**src/rtl/fastserial_tx_arbiter_pkg.sv**
```systemverilog
// Shared types and constants for the FastSerial TX arbiter.
// Holds the FSM state encoding and the default timing parameters.
package fastserial_tx_arbiter_pkg;

    localparam int BYTE_W      = 8;
    localparam int DEF_TIMEOUT = 1024;
    localparam int DEF_HOLDOFF = 2;

    typedef enum logic [1:0] {
        IDLE,
        SEND,
        HOLD
    } state_t;

endpackage

```
**src/rtl/fastserial_tx_arbiter_rr.sv**
```systemverilog
// Two-input round-robin grant with a last-granted register.
// When both request, the one not granted last wins; otherwise the single requester wins.
module rr_arbiter2 (
    input  logic       clk,
    input  logic       reset,
    input  logic [1:0] req,
    input  logic       update,
    input  logic       owner,
    output logic [1:0] grant
);

    logic last;

    always_ff @(posedge clk) begin
        if (reset) begin
            last <= 1'b1;
        end else if (update) begin
            last <= owner;
        end
    end

    always_comb begin
        grant = req;
        if (req == 2'b11) begin
            grant = last ? 2'b01 : 2'b10;
        end
    end

endmodule

```
**src/rtl/fastserial_tx_arbiter.sv**
```systemverilog
// Packet-granular arbiter sharing one serial TX byte stream between two requesters.
// Each write is followed by a holdoff window that masks the transmitter busy latency.
module fastserial_tx_arbiter
    import fastserial_tx_arbiter_pkg::*;
#(
    parameter int TIMEOUT_CYCLES = DEF_TIMEOUT,
    parameter int HOLDOFF_CYCLES = DEF_HOLDOFF
) (
    input  logic              i_clk,
    input  logic              i_reset,
    input  logic              i_req0_valid,
    input  logic [BYTE_W-1:0] i_req0_data,
    input  logic              i_req0_last,
    output logic              o_req0_ready,
    input  logic              i_req1_valid,
    input  logic [BYTE_W-1:0] i_req1_data,
    input  logic              i_req1_last,
    output logic              o_req1_ready,
    output logic [BYTE_W-1:0] o_tx_data,
    output logic              o_tx_write,
    input  logic              i_tx_busy,
    output logic [1:0]        o_grant,
    output logic              o_timeout
);

    localparam int CNT_MAX = (TIMEOUT_CYCLES > HOLDOFF_CYCLES) ?
                             TIMEOUT_CYCLES : HOLDOFF_CYCLES;
    localparam int CNT_W   = $clog2(CNT_MAX + 1);

    typedef logic [CNT_W-1:0] cnt_t;

    localparam cnt_t ONE       = cnt_t'(1);
    localparam cnt_t CNT_SAT   = cnt_t'(CNT_MAX);
    localparam cnt_t TO_LAST   = cnt_t'(TIMEOUT_CYCLES - 1);
    localparam cnt_t HOLD_LOAD = cnt_t'(HOLDOFF_CYCLES);

    state_t            state, state_n;
    logic [1:0]        owner, owner_n;
    cnt_t              cnt, cnt_n;
    logic              last_flag, last_flag_n;
    logic [BYTE_W-1:0] tx_data_n;
    logic              tx_write_n, timeout_n;
    logic [1:0]        arb_grant;
    logic              rr_update;
    logic              own_valid, own_last, xfer;
    logic [BYTE_W-1:0] own_data;

    rr_arbiter2 u_rr (
        .clk    (i_clk),
        .reset  (i_reset),
        .req    ({i_req1_valid, i_req0_valid}),
        .update (rr_update),
        .owner  (owner[1]),
        .grant  (arb_grant)
    );

    assign own_valid = owner[1] ? i_req1_valid : i_req0_valid;
    assign own_last  = owner[1] ? i_req1_last  : i_req0_last;
    assign own_data  = owner[1] ? i_req1_data  : i_req0_data;

    assign o_req0_ready = (state == SEND) && owner[0] && !i_tx_busy;
    assign o_req1_ready = (state == SEND) && owner[1] && !i_tx_busy;
    assign xfer         = (o_req0_ready && i_req0_valid) ||
                          (o_req1_ready && i_req1_valid);
    assign o_grant      = owner;

    always_comb begin
        state_n     = state;
        owner_n     = owner;
        cnt_n       = cnt;
        last_flag_n = last_flag;
        tx_data_n   = o_tx_data;
        tx_write_n  = 1'b0;
        timeout_n   = 1'b0;
        rr_update   = 1'b0;
        unique case (state)
            IDLE: begin
                cnt_n = '0;
                if (i_req0_valid || i_req1_valid) begin
                    owner_n = arb_grant;
                    state_n = SEND;
                end
            end
            SEND: begin
                if (xfer) begin
                    tx_data_n   = own_data;
                    tx_write_n  = 1'b1;
                    last_flag_n = own_last;
                    cnt_n       = HOLD_LOAD;
                    state_n     = HOLD;
                end else if (own_valid) begin
                    // a stalled transmitter is not an idle requester
                    cnt_n = '0;
                end else if (cnt == TO_LAST) begin
                    timeout_n = 1'b1;
                    rr_update = 1'b1;
                    owner_n   = '0;
                    cnt_n     = '0;
                    state_n   = IDLE;
                end else if (cnt != CNT_SAT) begin
                    cnt_n = cnt + ONE;
                end
            end
            HOLD: begin
                // zero or one both mean this is the final holdoff cycle
                if (cnt <= ONE) begin
                    cnt_n = '0;
                    if (last_flag) begin
                        rr_update = 1'b1;
                        owner_n   = '0;
                        state_n   = IDLE;
                    end else begin
                        state_n = SEND;
                    end
                end else begin
                    cnt_n = cnt - ONE;
                end
            end
            default: begin
                state_n = IDLE;
                owner_n = '0;
                cnt_n   = '0;
            end
        endcase
    end

    always_ff @(posedge i_clk) begin
        if (i_reset) begin
            state      <= IDLE;
            owner      <= '0;
            cnt        <= '0;
            last_flag  <= 1'b0;
            o_tx_data  <= '0;
            o_tx_write <= 1'b0;
            o_timeout  <= 1'b0;
        end else begin
            state      <= state_n;
            owner      <= owner_n;
            cnt        <= cnt_n;
            last_flag  <= last_flag_n;
            o_tx_data  <= tx_data_n;
            o_tx_write <= tx_write_n;
            o_timeout  <= timeout_n;
        end
    end

endmodule

```
**config.mk**
```make
export PLATFORM = ihp-sg13g2
export DESIGN_NAME = fastserial_tx_arbiter
export DESIGN_NICKNAME = d
export VERILOG_FILES = /design/src/rtl/fastserial_tx_arbiter_pkg.sv /design/src/rtl/fastserial_tx_arbiter_rr.sv /design/src/rtl/fastserial_tx_arbiter.sv
export SDC_FILE = /design/constraint.sdc
export NUM_CORES = 1
export LEC_CHECK = 0
export ABC_AREA = 1
export ABC_CLOCK_PERIOD_IN_PS = 1300
export BUFFER_PORTS_ARGS = -buffer_cell sg13g2_buf_2
export CORE_ASPECT_RATIO = 1.2
export CORE_MARGIN = 20
export CORE_UTILIZATION = 33
export CTS_CLUSTER_SIZE = 4
export DETAILED_ROUTE_END_ITERATION = 16
export SYNTH_ARGS = -nofsm -noshare
export SYNTH_HDL_FRONTEND = slang
export SYNTH_HIERARCHICAL = 1
export SYNTH_SLANG_ARGS = --single-unit
```
**constraint.sdc**
```tcl
create_clock -name i_clk -period 1.3 [get_ports i_clk]
set_input_delay 0.065 -clock i_clk [delete_from_list [all_inputs] [get_ports i_clk]]
set_output_delay 0.065 -clock i_clk [all_outputs]
set_load 0.02 [all_outputs]
```
==> tab_implementation.tex, run 1 <==
\begin{tabular}{lr}
\hline
Metric & Value \\
\hline
\multicolumn{2}{l}{\textbf{Die}} \\
\quad Total number of tap cells & 0 \\
\quad Die height & 144 um \\
\quad Die width & 127 um \\
\quad Boundary Pins & 37 \\
\quad Core Rows & 26 \\
\quad Floorplan die area & 18,300 um\^{}2 \\
\quad Effective utilization at floorplan & 0.351 \\
\quad Floorplan core area & roughly 8500 um\^{}2 \\
\multicolumn{2}{l}{\textbf{Detailed routing}} \\
\quad \# DRC & 0 \\
\quad DRT iter0 DRCs & between 60 and 70 \\
\quad Length of routed wiring on Metal2 & 3070 um \\
\quad Post-route ant nets & 0 \\
\quad Total Metal3 wirelength after detailed routing & 2410 um \\
\quad Routed len/inst & 17.7 um \\
\quad Via count & $\sim$1.6k \\
\quad Detailed-routing iteration count for the pre-antenna-repair pass & 4 \\
\quad Post-Route WL & 5570 um \\
\quad Average vias per placed instance & 4.98 \\
\quad Metal4 Wirelength & 82 um \\
\multicolumn{2}{l}{\textbf{Pwr}} \\
\quad Total power density per cell area & 458 nW/um\^{}2 \\
\quad Power after layout & 1.75 mW \\
\quad Worst VDD drop & 5.00 mV \\
\quad LEAKAGE & 307 nW \\
\multicolumn{2}{l}{\textbf{STA}} \\
\quad Unrepaired setup endpoints after global routing & yes \\
\quad Slew at the pin closest to its max-slew limit & about 0.18 ns \\
\quad Fin Hold WS & 0.0282 ns \\
\quad Top achievable clock speed & between 700 and 800 MHz \\
\quad Total setup violations reported at the end of the flow & 0 \\
\quad Clock skew after layout & 0.00750 ns \\
\quad Count of endpoints failing hold in the final timing report & 0 \\
\quad Time the worst path needs with I/O delays and setup & about 1.3 ns \\
\quad Post-route setup slack & 0.0253 ns \\
\quad Period utilisation layout & 0.981 \\
\quad Setup TNS Final & 0 ns \\
\quad Max-Slew Margin vs Limit & 0.929 \\
\quad Pins over their slew limit & 0 \\
\quad Max-fanout violation count & 0 \\
\multicolumn{2}{l}{\textbf{Global route}} \\
\quad Maximum number of pins on one net before global-route repair & 9 \\
\quad Total global-route track usage & 0.0418 \\
\quad Vias in the first global route & between 1.5k and 2k \\
\quad Antenna violations before repair & 0 \\
\quad Global-route wire length before repair & between 8000 and 9000 um \\
\quad Congestion Overflow GR & 0 \\
\multicolumn{2}{l}{\textbf{Critical path}} \\
\quad Required time of the critical path & between 1 and 1.5 ns \\
\quad Crit-path cells & nand2\_2 > nor3\_2 > nand4\_1 > nor3\_2 > nand3\_1 > nand3b\_1 > buf\_1 > buf\_2 > nor2\_2 \\
\quad Type of the worst setup path & reg -> reg \\
\quad Crit path launch type & flip-flop \\
\quad Critical path capture point type & flip-flop \\
\quad Library cell appearing most often on the critical path & sg13g2\_nor3\_2 \\
\quad Peak fanout along the critical path & 3 \\
\quad Critical path's top delay family & simple AND/OR/NAND/NOR gates \\
\quad Buffering stage count on the worst path with inverters included & 2 \\
\quad WP data arrival & between 1 and 1.5 ns \\
\quad Delay of the slowest cell on the worst path & around 0.21 ns \\
\quad Slowest stage cell on the critical path & sg13g2\_dfrbpq\_2 \\
\multicolumn{2}{l}{\textbf{CTS}} \\
\quad TritonCTS clock tree & built \\
\quad Sink count of the clock tree & 27 \\
\quad Root buf cell & sg13g2\_buf\_4 \\
\quad Reg clk slew, reported paths & $\sim$0.05 ns \\
\quad Clock insertion delay at the later pin of the skew report & 0.20 ns \\
\quad Maximum number of buffers from clock root to sink & 2 \\
\quad Number of levels in the clock H-tree & 2 \\
\quad TritonCTS Buffers & 5 \\
\multicolumn{2}{l}{\textbf{Finish}} \\
\quad Commonest non-fill, non-tap cell in the layout & sg13g2\_buf\_2 \\
\quad Storage element area & 1330 um\^{}2 \\
\quad Non-Filler Instances & 314 \\
\quad Commonest non-fill, non-tap cells in the layout & sg13g2\_buf\_2 (39), sg13g2\_buf\_1 (34), sg13g2\_a21oi\_1 (27), sg13g2\_tiehi (27), sg13g2\_inv\_1 (25) \\
\quad Number of inserted filler cells in the final layout & approximately 540 \\
\quad Final Net Count & 338 \\
\quad Area Growth Syn to Fin & 28.0\% \\
\quad Share of final-layout standard cells stronger than drive strength 1 & 0.236 \\
\quad Ant diodes & 0 \\
\quad Multi-input logic area & 1410 um\^{}2 \\
\quad Post-route core utilization & 0.449 \\
\quad Summed area of non-filler cells in the final layout & 3810 um\^{}2 \\
\multicolumn{2}{l}{\textbf{Placed design}} \\
\quad Final GP Congestion & about 0.54 \\
\quad Instance area at placement & 3650 um\^{}2 \\
\quad Worst slack, placed & -0.0188 ns \\
\quad DPL Wire Length & between 4000 and 5000 um \\
\quad Post-placement cell count & 302 \\
\quad Port bufs & 36 \\
\multicolumn{2}{l}{\textbf{Run status}} \\
\quad Run status & complete, no violations \\
\multicolumn{2}{l}{\textbf{Job}} \\
\quad Maxcap violations & 0 \\
\multicolumn{2}{l}{\textbf{Synthesis}} \\
\quad Count of warnings emitted by yosys & 4 \\
\quad Area of the mapped netlist & 2980 um\^{}2 \\
\quad Compound-gate portion of the synthesized area & 0.147 \\
\quad Sequential share of the synthesized area & 0.444 \\
\quad Multiplexer fraction of the synthesized cell area & 0.00609 \\
\quad Synth Area per Inst & 13.9 um\^{}2 \\
\quad Area share of xor/xnor cells in the synthesized design & 0.0341 \\
\quad Largest family of logic cells by synthesized area & simple AND/OR/NAND/NOR gates \\
\quad Number of standard cells after synthesis & 215 \\
\quad Post-synthesis share of cell area spent on and, or, nand and nor gates & 0.274 \\
\quad Post-synth cell types & 25 \\
\quad Flip-flop and latch count after synthesis & 27 \\
\multicolumn{2}{l}{\textbf{Min path}} \\
\quad Class of the tightest hold or removal check & in -> reg \\
\hline
\end{tabular}
## final timing paths
check	startpoint	cells past startpoint	endpoint	slack [ns]
setup reg to reg	cnt[0]$_SDFFE_PP0P_	9	o_timeout$_SDFF_PP0_	0.03
hold reg to reg	cnt[10]$_SDFFE_PP0P_	2	cnt[10]$_SDFFE_PP0P_	0.30
hold / removal	i_reset	2	o_grant[1]$_SDFFE_PP0P_	0.03
setup / recovery	cnt[0]$_SDFFE_PP0P_	9	o_timeout$_SDFF_PP0_	0.03
## sequential cells by signal, summed over array words and instances (netlist names)
signal	cells
o_timeout	1
cnt	11
last_flag	1
state	2
u_rr/last	1
o_grant	2
o_tx_write	1
o_tx_data	8
## metal layers
layer / track usage / part of all wire / up-vias
Metal5: 0 / 0.0013 / -
Metal4: 0 / 0.015 / 3
Metal3: 0.0724 / 0.43 / 19
Metal2: 0.0972 / 0.55 / 647
Metal1: - / - / 894
## Yosys cell counts
cell type        number  area (um^2)
sg13g2_a21oi_1       27          245
sg13g2_a22oi_1        6         65.1
sg13g2_buf_1          1         7.26
sg13g2_buf_2          1         9.07
sg13g2_buf_4          2         29.0
sg13g2_buf_8          2         47.2
sg13g2_dfrbpq_1      27         1320
sg13g2_inv_1         27          147
sg13g2_inv_2          4         29.0
sg13g2_mux2_1         1         18.1
sg13g2_nand2_1       21          152
sg13g2_nand2_2        4         43.5
sg13g2_nand2b_1       3         27.2
sg13g2_nand3_1        6         54.4
sg13g2_nand3b_1       1         12.7
sg13g2_nand4_1        3         32.7
sg13g2_nor2_1        28          203
sg13g2_nor2_2         1         10.9
sg13g2_nor2b_1       15          136
sg13g2_nor3_1         5         45.4
sg13g2_nor3_2         4         65.3
sg13g2_nor4_1         3         32.7
sg13g2_o21ai_1       14          127
sg13g2_tiehi          2         14.5
sg13g2_xnor2_1        7          102
## cell type report
cell class | count | share of cell area
Sequential cell | 27 | 0.349
Clock inverter | 1 | 0.00143
Timing Repair Buffer | 74 | 0.161
Inverter | 31 | 0.0476
Clock buffer | 5 | 0.0190
Tie cell | 27 | 0.0514
Multi-Input combinational cell | 149 | 0.371
## cells by family after synthesis
family	count (synthesis)
AO/OA/AOI/OAI	47
buffers and inverters	37
other	2
multiplexers	1
AND/OR/NAND/NOR	94
XOR/XNOR	7
flip-flops	27
## power breakdown
part	internal [mW]	switching, mW
registers	1.15	0.0121
logic	0.109	0.150
clock network	0.145	0.175
## timing repair
action / in CTS / in global routing
endpoints found under the setup margin: 3 / 19
hold buffers: 0 / 0
gates resized for setup: 2 / 15
setup buffers: 0 / 6
gates cloned: 0 / 0
pin swaps: 0 / 8
(Power assumes the default switching activity.)
==> run 2, diff against run 1 <==
--- a/config.mk
+++ b/config.mk
@@ -13,6 +13,7 @@
 export CORE_UTILIZATION = 33
 export CTS_CLUSTER_SIZE = 4
 export DETAILED_ROUTE_END_ITERATION = 16
+export GPL_TIMING_DRIVEN = 0
 export SYNTH_ARGS = -nofsm -noshare
 export SYNTH_HDL_FRONTEND = slang
 export SYNTH_HIERARCHICAL = 1
==> run 2 against run 1 <==
Fmax up 1.4%; via count increased by 3.7%; non-clock buffer count rose by 5; highest routed layer is now Metal4; worst setup slack better by 0.018 ns; largest cell class unchanged; sequential share of layout area down 1.4 points; critical endpoint is now o_grant[0]$_SDFFE_PP0P_; power up 1.6%; register-to-register slack improved by 0.02 ns; final cell count grew 1.6%; first-iteration DRC count rose by 31%.
==> tab_implementation.tex, run 2 (synthesized netlist as in run 1, its figures left out) <==
\begin{tabular}{lr}
\hline
Metric & Value \\
\hline
\multicolumn{2}{l}{\textbf{Detailed routing}} \\
\quad Routed len/inst & 18.8 um (was 17.7 um) \\
\quad DRT iter0 DRCs & 85 (was 65) \\
\quad Detailed-routing iteration count for the pre-antenna-repair pass & 4 (unchanged) \\
\quad Length of routed wiring on Metal2 & 3270 um (was 3070 um) \\
\quad Post-route ant nets & 0 (unchanged) \\
\quad Average vias per placed instance & 5.08 (was 4.98) \\
\quad Total Metal3 wirelength after detailed routing & 2520 um (was 2410 um) \\
\quad Via count & 1,621 (was 1,563) \\
\quad Post-Route WL & 5980 um (was 5570 um) \\
\quad \# DRC & 0 (unchanged) \\
\quad Metal4 Wirelength & 194 um (was 82 um) \\
\multicolumn{2}{l}{\textbf{Critical path}} \\
\quad Library cell appearing most often on the critical path & sg13g2\_nor3\_2 (unchanged) \\
\quad Crit-path cells & inv\_4 > nor3\_2 > nand4\_1 > buf\_2 > nor3\_2 > nand3\_1 > buf\_1 > nand2\_2 > nand2\_2 > buf\_1 > nor2b\_1 > nor3\_2 (was nand2\_2 > nor3\_2 > nand4\_1 > nor3\_2 > nand3\_1 > nand3b\_1 > buf\_1 > buf\_2 > nor2\_2) \\
\quad WP data arrival & 1.34 ns (was 1.35 ns) \\
\quad Crit path launch type & flip-flop (unchanged) \\
\quad Type of the worst setup path & reg -> reg (unchanged) \\
\quad Critical path's top delay family & simple AND/OR/NAND/NOR gates (unchanged) \\
\quad Slowest stage cell on the critical path & sg13g2\_dfrbpq\_2 (unchanged) \\
\quad Required time of the critical path & 1.38 ns (about the same) \\
\quad Peak fanout along the critical path & 4 (was 3) \\
\quad Buffering stage count on the worst path with inverters included & 4 (was 2) \\
\quad Critical path capture point type & flip-flop (unchanged) \\
\quad Delay of the slowest cell on the worst path & 0.21 ns (about the same) \\
\multicolumn{2}{l}{\textbf{STA}} \\
\quad Fin Hold WS & 0.0512 ns (was 0.0282 ns) \\
\quad Clock skew after layout & 0.00240 ns (was 0.00750 ns) \\
\quad Pins over their slew limit & 0 (unchanged) \\
\quad Period utilisation layout & 0.967 (was 0.981) \\
\quad Unrepaired setup endpoints after global routing & yes (unchanged) \\
\quad Total setup violations reported at the end of the flow & 0 (unchanged) \\
\quad Slew at the pin closest to its max-slew limit & 0.192 ns (was 0.177 ns) \\
\quad Time the worst path needs with I/O delays and setup & 1.26 ns (was 1.27 ns) \\
\quad Max-fanout violation count & 0 (unchanged) \\
\quad Top achievable clock speed & 795 MHz (was 785 MHz) \\
\quad Count of endpoints failing hold in the final timing report & 0 (unchanged) \\
\quad Max-Slew Margin vs Limit & 0.923 (was 0.929) \\
\multicolumn{2}{l}{\textbf{CTS}} \\
\quad Clock insertion delay at the later pin of the skew report & 0.19 ns (was 0.20 ns) \\
\quad Maximum number of buffers from clock root to sink & 2 (unchanged) \\
\quad TritonCTS clock tree & built (unchanged) \\
\quad Root buf cell & sg13g2\_buf\_4 (unchanged) \\
\quad TritonCTS Buffers & 5 (unchanged) \\
\quad Reg clk slew, reported paths & 0.05 ns (about the same) \\
\quad Sink count of the clock tree & 27 (unchanged) \\
\quad Number of hold-repair buffers added at the cts stage & 0 (unchanged) \\
\quad Number of levels in the clock H-tree & 2 (unchanged) \\
\multicolumn{2}{l}{\textbf{Job}} \\
\quad Maxcap violations & 0 (unchanged) \\
\multicolumn{2}{l}{\textbf{Finish}} \\
\quad Ant diodes & 0 (unchanged) \\
\quad Commonest non-fill, non-tap cell in the layout & sg13g2\_buf\_2 (unchanged) \\
\quad Non-Filler Instances & 319 (was 314) \\
\quad Post-route core utilization & 0.472 (was 0.449) \\
\quad Max FFs per register & 11 (unchanged) \\
\quad Summed area of non-filler cells in the final layout & 4000 um\^{}2 (was 3810 um\^{}2) \\
\quad Share of final-layout standard cells stronger than drive strength 1 & 0.298 (was 0.236) \\
\quad Regs by FF count & cnt (11), o\_tx\_data (8) (unchanged) \\
\quad Number of inserted filler cells in the final layout & 533 (was 535) \\
\quad Final Net Count & 343 (was 338) \\
\quad Area Growth Syn to Fin & 34.4\% (was 28.0\%) \\
\quad Commonest non-fill, non-tap cells in the layout & sg13g2\_buf\_2 (37), sg13g2\_buf\_1 (34), sg13g2\_a21oi\_1 (27), sg13g2\_tiehi (27), sg13g2\_nor2\_1 (22) (was sg13g2\_buf\_2 (39), sg13g2\_buf\_1 (34), sg13g2\_a21oi\_1 (27), sg13g2\_tiehi (27), sg13g2\_inv\_1 (25)) \\
\quad Largest Register & cnt (unchanged) \\
\multicolumn{2}{l}{\textbf{Die}} \\
\quad Die width & 127 um (unchanged) \\
\quad Floorplan core area & 8490 um\^{}2 (unchanged) \\
\quad Die height & 144 um (unchanged) \\
\quad Floorplan die area & 18,300 um\^{}2 (unchanged) \\
\quad Boundary Pins & 37 (unchanged) \\
\quad Total number of tap cells & 0 (unchanged) \\
\quad Effective utilization at floorplan & 0.351 (unchanged) \\
\quad Core Rows & 26 (unchanged) \\
\multicolumn{2}{l}{\textbf{Pwr}} \\
\quad Worst VDD drop & 8.64 mV (was 5.00 mV) \\
\quad LEAKAGE & 296 nW (was 307 nW) \\
\quad Total power density per cell area & 443 nW/um\^{}2 (was 458 nW/um\^{}2) \\
\multicolumn{2}{l}{\textbf{Global route}} \\
\quad Total global-route track usage & 0.0445 (was 0.0418) \\
\quad Global-route wire length before repair & 9200 um (was 8670 um) \\
\quad Vias in the first global route & 1,577 (was 1,517) \\
\quad Congestion Overflow GR & 0 (unchanged) \\
\quad Maximum number of pins on one net before global-route repair & 9 (unchanged) \\
\quad Antenna violations before repair & 0 (unchanged) \\
\multicolumn{2}{l}{\textbf{Placed design}} \\
\quad Port bufs & 36 (unchanged) \\
\quad Final GP Congestion & 0.557 (was 0.545) \\
\quad DPL Wire Length & 4370 um (was 4490 um) \\
\quad Instance area at placement & 3550 um\^{}2 (was 3650 um\^{}2) \\
\quad Post-placement cell count & 283 (was 302) \\
\multicolumn{2}{l}{\textbf{Run status}} \\
\quad Run status & complete, no violations (unchanged) \\
\multicolumn{2}{l}{\textbf{Min path}} \\
\quad Class of the tightest hold or removal check & in -> reg (unchanged) \\
\hline
\end{tabular}
## run 2: path summary, 6_finish.rpt
kind	from	endpoint	slack, ns	cells after the start
setup / recovery	cnt[2]$_SDFFE_PP0P_	o_grant[0]$_SDFFE_PP0P_	0.04	12
hold / removal	i_reset	u_rr/last$_SDFFE_PP1P_	0.05	3
setup reg to reg	cnt[2]$_SDFFE_PP0P_	o_grant[0]$_SDFFE_PP0P_	0.04	12
hold reg to reg	cnt[10]$_SDFFE_PP0P_	cnt[10]$_SDFFE_PP0P_	0.29	2
## run 2: routing by layer
metal	vias to the layer above	part of all wire	global-route usage
Metal3	33	0.42	0.0698
Metal1	905	-	-
Metal5	-	0	0
Metal2	683	0.55	0.112
Metal4	0	0.032	0
## run 2: worst min-delay path, stage by stage
cell and delay [ns]:
sg13g2_buf_2 0.06, sg13g2_inv_1 0.03, sg13g2_nand3_1 0.04
## run 2: layout make-up
cell class | count | area (um^2) | share of cell area
clock inverters | 1 | 5.44 | 0.00136
tie cells | 27 | 196 | 0.0489
repair buffers | 73 | 637 | 0.159
inverters | 31 | 212 | 0.0530
plain buffers | 6 | 107 | 0.0267
multi-input cells | 149 | 1440 | 0.358
flip-flops and latches | 27 | 1340 | 0.334
clock buffers | 5 | 72.6 | 0.0181
## run 2: stage by stage
step | power (mW) | setup slack [ns] | TNS (ns)
floorplan | 1.35 | 0.0341 | 0
global placement | 1.43 | -0.175 | -0.496
detailed placement | 1.43 | -0.279 | -4.04
CTS | 1.77 | -0.0333 | -0.0648
global route | 1.85 | -0.0581 | -0.196
finish | 1.77 | 0.0429 | 0
## run 2: what timing repair did
action,in CTS,in global routing
pin swaps,6,16
setup endpoints to repair,25,23
resized for setup,17,28
setup buffers,16,17
hold endpoints to repair,0,0
## run 2: where the power goes
group | internal [mW] | switching [mW]
registers | 1.16 | 0.0148
logic | 0.126 | 0.159
clock network | 0.145 | 0.174
total | 1.43 | 0.348
==> run 3, diff against run 2 <==
--- a/config.mk
+++ b/config.mk
@@ -6,7 +6,7 @@
 export NUM_CORES = 1
 export LEC_CHECK = 0
 export ABC_AREA = 1
-export ABC_CLOCK_PERIOD_IN_PS = 1300
+export ABC_CLOCK_PERIOD_IN_PS = 1500
 export BUFFER_PORTS_ARGS = -buffer_cell sg13g2_buf_2
 export CORE_ASPECT_RATIO = 1.2
 export CORE_MARGIN = 20
@@ -14,6 +14,7 @@
 export CTS_CLUSTER_SIZE = 4
 export DETAILED_ROUTE_END_ITERATION = 16
 export GPL_TIMING_DRIVEN = 0
+export SLEW_MARGIN = 20
 export SYNTH_ARGS = -nofsm -noshare
 export SYNTH_HDL_FRONTEND = slang
 export SYNTH_HIERARCHICAL = 1
==> constraint.sdc (replaced) <==
create_clock -name i_clk -period 1.5 [get_ports i_clk]
set_input_delay 0.075 -clock i_clk [delete_from_list [all_inputs] [get_ports i_clk]]
set_output_delay 0.075 -clock i_clk [all_outputs]
set_load 0.02 [all_outputs]
==> run 3 against run 2 <==
Largest cell class unchanged; global-route usage is 0.072 points lower; fmax is 12% lower; critical path depth is 1 lower; critical path type unchanged; highest routed layer unchanged; clock power is 9.7% lower.
==> tab_implementation.tex, run 3 (synthesized netlist as in run 1, its figures left out) <==
\begin{tabular}{lr}
\hline
Metric & Value \\
\hline
\multicolumn{2}{l}{\textbf{Run status}} \\
\quad Run status & complete, no violations (unchanged) \\
\multicolumn{2}{l}{\textbf{Detailed routing}} \\
\quad Length of routed wiring on Metal2 & 3280 um (was 3270 um) \\
\quad Post-Route WL & 5900 um (was 5980 um) \\
\quad Detailed-routing iteration count for the pre-antenna-repair pass & 4 (unchanged) \\
\quad Total Metal3 wirelength after detailed routing & 2580 um (was 2520 um) \\
\quad DRT iter0 DRCs & 34 (was 85) \\
\quad Post-route ant nets & 0 (unchanged) \\
\quad Routed len/inst & 19.7 um (was 18.8 um) \\
\quad Average vias per placed instance & 5.13 (was 5.08) \\
\quad Metal4 Wirelength & 42 um (was 194 um) \\
\quad Via count & 1,539 (was 1,621) \\
\quad \# DRC & 0 (unchanged) \\
\multicolumn{2}{l}{\textbf{Critical path}} \\
\quad Crit path launch type & flip-flop (unchanged) \\
\quad End of the critical path & u\_rr/last\$\_SDFFE\_PP1P\_ (was o\_grant[0]\$\_SDFFE\_PP0P\_) \\
\quad WP data arrival & 1.51 ns (was 1.34 ns) \\
\quad Worst reg2reg endpoint & u\_rr/last\$\_SDFFE\_PP1P\_ (was o\_grant[0]\$\_SDFFE\_PP0P\_) \\
\quad Peak fanout along the critical path & 3 (was 4) \\
\quad Worst flop-to-flop path startpoint & cnt[3]\$\_SDFFE\_PP0P\_ (was cnt[2]\$\_SDFFE\_PP0P\_) \\
\quad Count of cells along the worst register-to-register path & 11 (was 12) \\
\quad Required time of the critical path & 1.58 ns (was 1.38 ns) \\
\quad Critical Path Source & cnt[3]\$\_SDFFE\_PP0P\_ (was cnt[2]\$\_SDFFE\_PP0P\_) \\
\quad Critical path capture point type & flip-flop (unchanged) \\
\quad Type of the worst setup path & reg -> reg (unchanged) \\
\quad Flop-to-flop setup slack & 0.07 ns (was 0.04 ns) \\
\multicolumn{2}{l}{\textbf{Finish}} \\
\quad Number of inserted filler cells in the final layout & 547 (was 533) \\
\quad Largest Register & cnt (unchanged) \\
\quad Max FFs per register & 11 (unchanged) \\
\quad Commonest non-fill, non-tap cell in the layout & sg13g2\_buf\_2 (unchanged) \\
\quad Multi-input logic area & 1400 um\^{}2 (was 1440 um\^{}2) \\
\quad Regs by FF count & cnt (11), o\_tx\_data (8) (unchanged) \\
\quad Area Growth Syn to Fin & 25.3\% (was 34.4\%) \\
\quad Commonest non-fill, non-tap cells in the layout & sg13g2\_buf\_2 (42), sg13g2\_inv\_1 (27), sg13g2\_nor2\_1 (27), sg13g2\_a21oi\_1 (27), sg13g2\_tiehi (27) (was sg13g2\_buf\_2 (37), sg13g2\_buf\_1 (34), sg13g2\_a21oi\_1 (27), sg13g2\_tiehi (27), sg13g2\_nor2\_1 (22)) \\
\quad Summed area of non-filler cells in the final layout & 3730 um\^{}2 (was 4000 um\^{}2) \\
\quad Storage element area & 1330 um\^{}2 (was 1340 um\^{}2) \\
\quad Ant diodes & 0 (unchanged) \\
\quad Final Net Count & 324 (was 343) \\
\quad Non-Filler Instances & 300 (was 319) \\
\quad Share of final-layout standard cells stronger than drive strength 1 & 0.240 (was 0.298) \\
\multicolumn{2}{l}{\textbf{CTS}} \\
\quad TritonCTS clock tree & built (unchanged) \\
\quad Sink count of the clock tree & 27 (unchanged) \\
\quad Maximum number of buffers from clock root to sink & 2 (unchanged) \\
\quad Root buf cell & sg13g2\_buf\_4 (unchanged) \\
\quad Number of levels in the clock H-tree & 2 (unchanged) \\
\quad Clock insertion delay at the later pin of the skew report & 0.20 ns (was 0.19 ns) \\
\quad Reg clk slew, reported paths & 0.05 ns (about the same) \\
\quad TritonCTS Buffers & 5 (unchanged) \\
\multicolumn{2}{l}{\textbf{Global route}} \\
\quad Maximum number of pins on one net before global-route repair & 9 (unchanged) \\
\quad Global-route wire length before repair & 9030 um (was 9200 um) \\
\quad Total global-route track usage & 0.0437 (was 0.0445) \\
\quad Antenna violations before repair & 0 (unchanged) \\
\quad Vias in the first global route & 1,564 (was 1,577) \\
\quad Congestion Overflow GR & 0 (unchanged) \\
\multicolumn{2}{l}{\textbf{STA}} \\
\quad Top achievable clock speed & 700 MHz (was 795 MHz) \\
\quad Slew at the pin closest to its max-slew limit & 0.190 ns (was 0.192 ns) \\
\quad Setup TNS Final & 0 ns (unchanged) \\
\quad Post-route setup slack & 0.0718 ns (was 0.0429 ns) \\
\quad Period utilisation layout & 0.952 (was 0.967) \\
\quad Max-Slew Margin vs Limit & 0.924 (was 0.923) \\
\quad Clock skew after layout & 0.00662 ns (was 0.00240 ns) \\
\quad Max-fanout violation count & 0 (unchanged) \\
\quad Time the worst path needs with I/O delays and setup & 1.43 ns (was 1.26 ns) \\
\quad Count of endpoints failing hold in the final timing report & 0 (unchanged) \\
\quad Pins over their slew limit & 0 (unchanged) \\
\quad Total setup violations reported at the end of the flow & 0 (unchanged) \\
\multicolumn{2}{l}{\textbf{Pwr}} \\
\quad Worst VDD drop & 2.19 mV (was 8.64 mV) \\
\quad Total power density per cell area & 408 nW/um\^{}2 (was 443 nW/um\^{}2) \\
\quad LEAKAGE & 311 nW (was 296 nW) \\
\multicolumn{2}{l}{\textbf{Min path}} \\
\quad Class of the tightest hold or removal check & in -> reg (unchanged) \\
\multicolumn{2}{l}{\textbf{Placed design}} \\
\quad Instance area at placement & 3540 um\^{}2 (was 3550 um\^{}2) \\
\quad Worst slack, placed & -0.133 ns (was -0.279 ns) \\
\quad Final GP Congestion & 0.546 (was 0.557) \\
\quad Port bufs & 36 (unchanged) \\
\quad DPL Wire Length & 4580 um (was 4370 um) \\
\quad Post-placement cell count & 283 (unchanged) \\
\multicolumn{2}{l}{\textbf{Die}} \\
\quad Effective utilization at floorplan & 0.351 (unchanged) \\
\quad Floorplan core area & 8490 um\^{}2 (unchanged) \\
\quad Total number of tap cells & 0 (unchanged) \\
\quad Die height & 144 um (unchanged) \\
\quad Die width & 127 um (unchanged) \\
\quad Floorplan die area & 18,300 um\^{}2 (unchanged) \\
\quad Core Rows & 26 (unchanged) \\
\quad Boundary Pins & 37 (unchanged) \\
\multicolumn{2}{l}{\textbf{Job}} \\
\quad Maxcap violations & 0 (unchanged) \\
\hline
\end{tabular}
[run 3: changes by cell type in the layout (fill, tap and decap cells not counted), moves of 5 or more]
cell             previous run  this run
sg13g2_nor2_1              22        27
sg13g2_buf_2               37        42
sg13g2_inv_1               20        27
sg13g2_nand2_2             10         5
sg13g2_nand2_1             15        20
sg13g2_dfrbpq_2             9         3
sg13g2_nor2_2               7         2
sg13g2_buf_1               34        14
sg13g2_inv_4                6         0
sg13g2_dfrbpq_1            18        24
[run 3: worst min path at each step]
stage,depth (start not counted),slack (ns),to,start
6_report,3,0.06,u_rr/last$_SDFFE_PP1P_,i_reset
5_1_grt,3,0.06,u_rr/last$_SDFFE_PP1P_,i_reset
4_1_cts,3,0.06,u_rr/last$_SDFFE_PP1P_,i_reset
3_5_place_dp,3,0.27,u_rr/last$_SDFFE_PP1P_,i_reset
3_3_place_gp,3,0.26,u_rr/last$_SDFFE_PP1P_,i_reset
2_1_floorplan,2,0.19,u_rr/last$_SDFFE_PP1P_,i_reset
[run 3: cell type report]
class | instances | share of cell area
tie | 27 | 0.0525
timing repair buffer | 54 | 0.125
clock inverter | 1 | 0.00146
inverter | 31 | 0.0476
multi-input combinational | 149 | 0.374
buffer | 6 | 0.0248
clock buffer | 5 | 0.0194
sequential | 27 | 0.356
[run 3: critical path: stages (launching register included)]
cell,delay (ns)
sg13g2_dfrbpq_1,0.20
sg13g2_inv_1,0.08
sg13g2_nor3_2,0.15
sg13g2_nand4_1,0.13
sg13g2_buf_2,0.12
sg13g2_nor3_2,0.13
sg13g2_nand3_1,0.15
sg13g2_nand3b_1,0.17
sg13g2_nand2_2,0.07
sg13g2_inv_2,0.03
sg13g2_nand2_2,0.03
sg13g2_nand3_1,0.06
[run 3: metrics by stage]
| stage | utilization | hold slack [ns] | power (mW) |
|---|---|---|---|
| after floorplan | - | 0.185 | 1.17 |
| after global placement | 0.411 | 0.264 | 1.23 |
| after detailed placement | 0.417 | 0.267 | 1.24 |
| after CTS | 0.428 | 0.0559 | 1.53 |
| after global routing | 0.440 | 0.0591 | 1.59 |
| final | 0.440 | 0.0599 | 1.52 |
[run 3: timing repair]
item / in CTS / in global routing
hold buffers: 0 / 0
endpoints found under the hold margin: 0 / 0
pin swaps: 2 / 5
endpoints found under the setup margin: 12 / 21
gates resized for setup: 2 / 9
setup buffers: 2 / 9
[run 3: per-layer routing]
layer,vias to the layer above,track usage,share of wire
Metal5,-,0,0
Metal4,0,0,0.0071
Metal3,8,0.0732,0.44
Metal2,666,0.105,0.55
Metal1,865,-,-
[run 3: power breakdown]
group          internal (mW)  switching (mW)
clock                  0.126           0.162
combinational         0.0943           0.128
sequential              1.00          0.0138
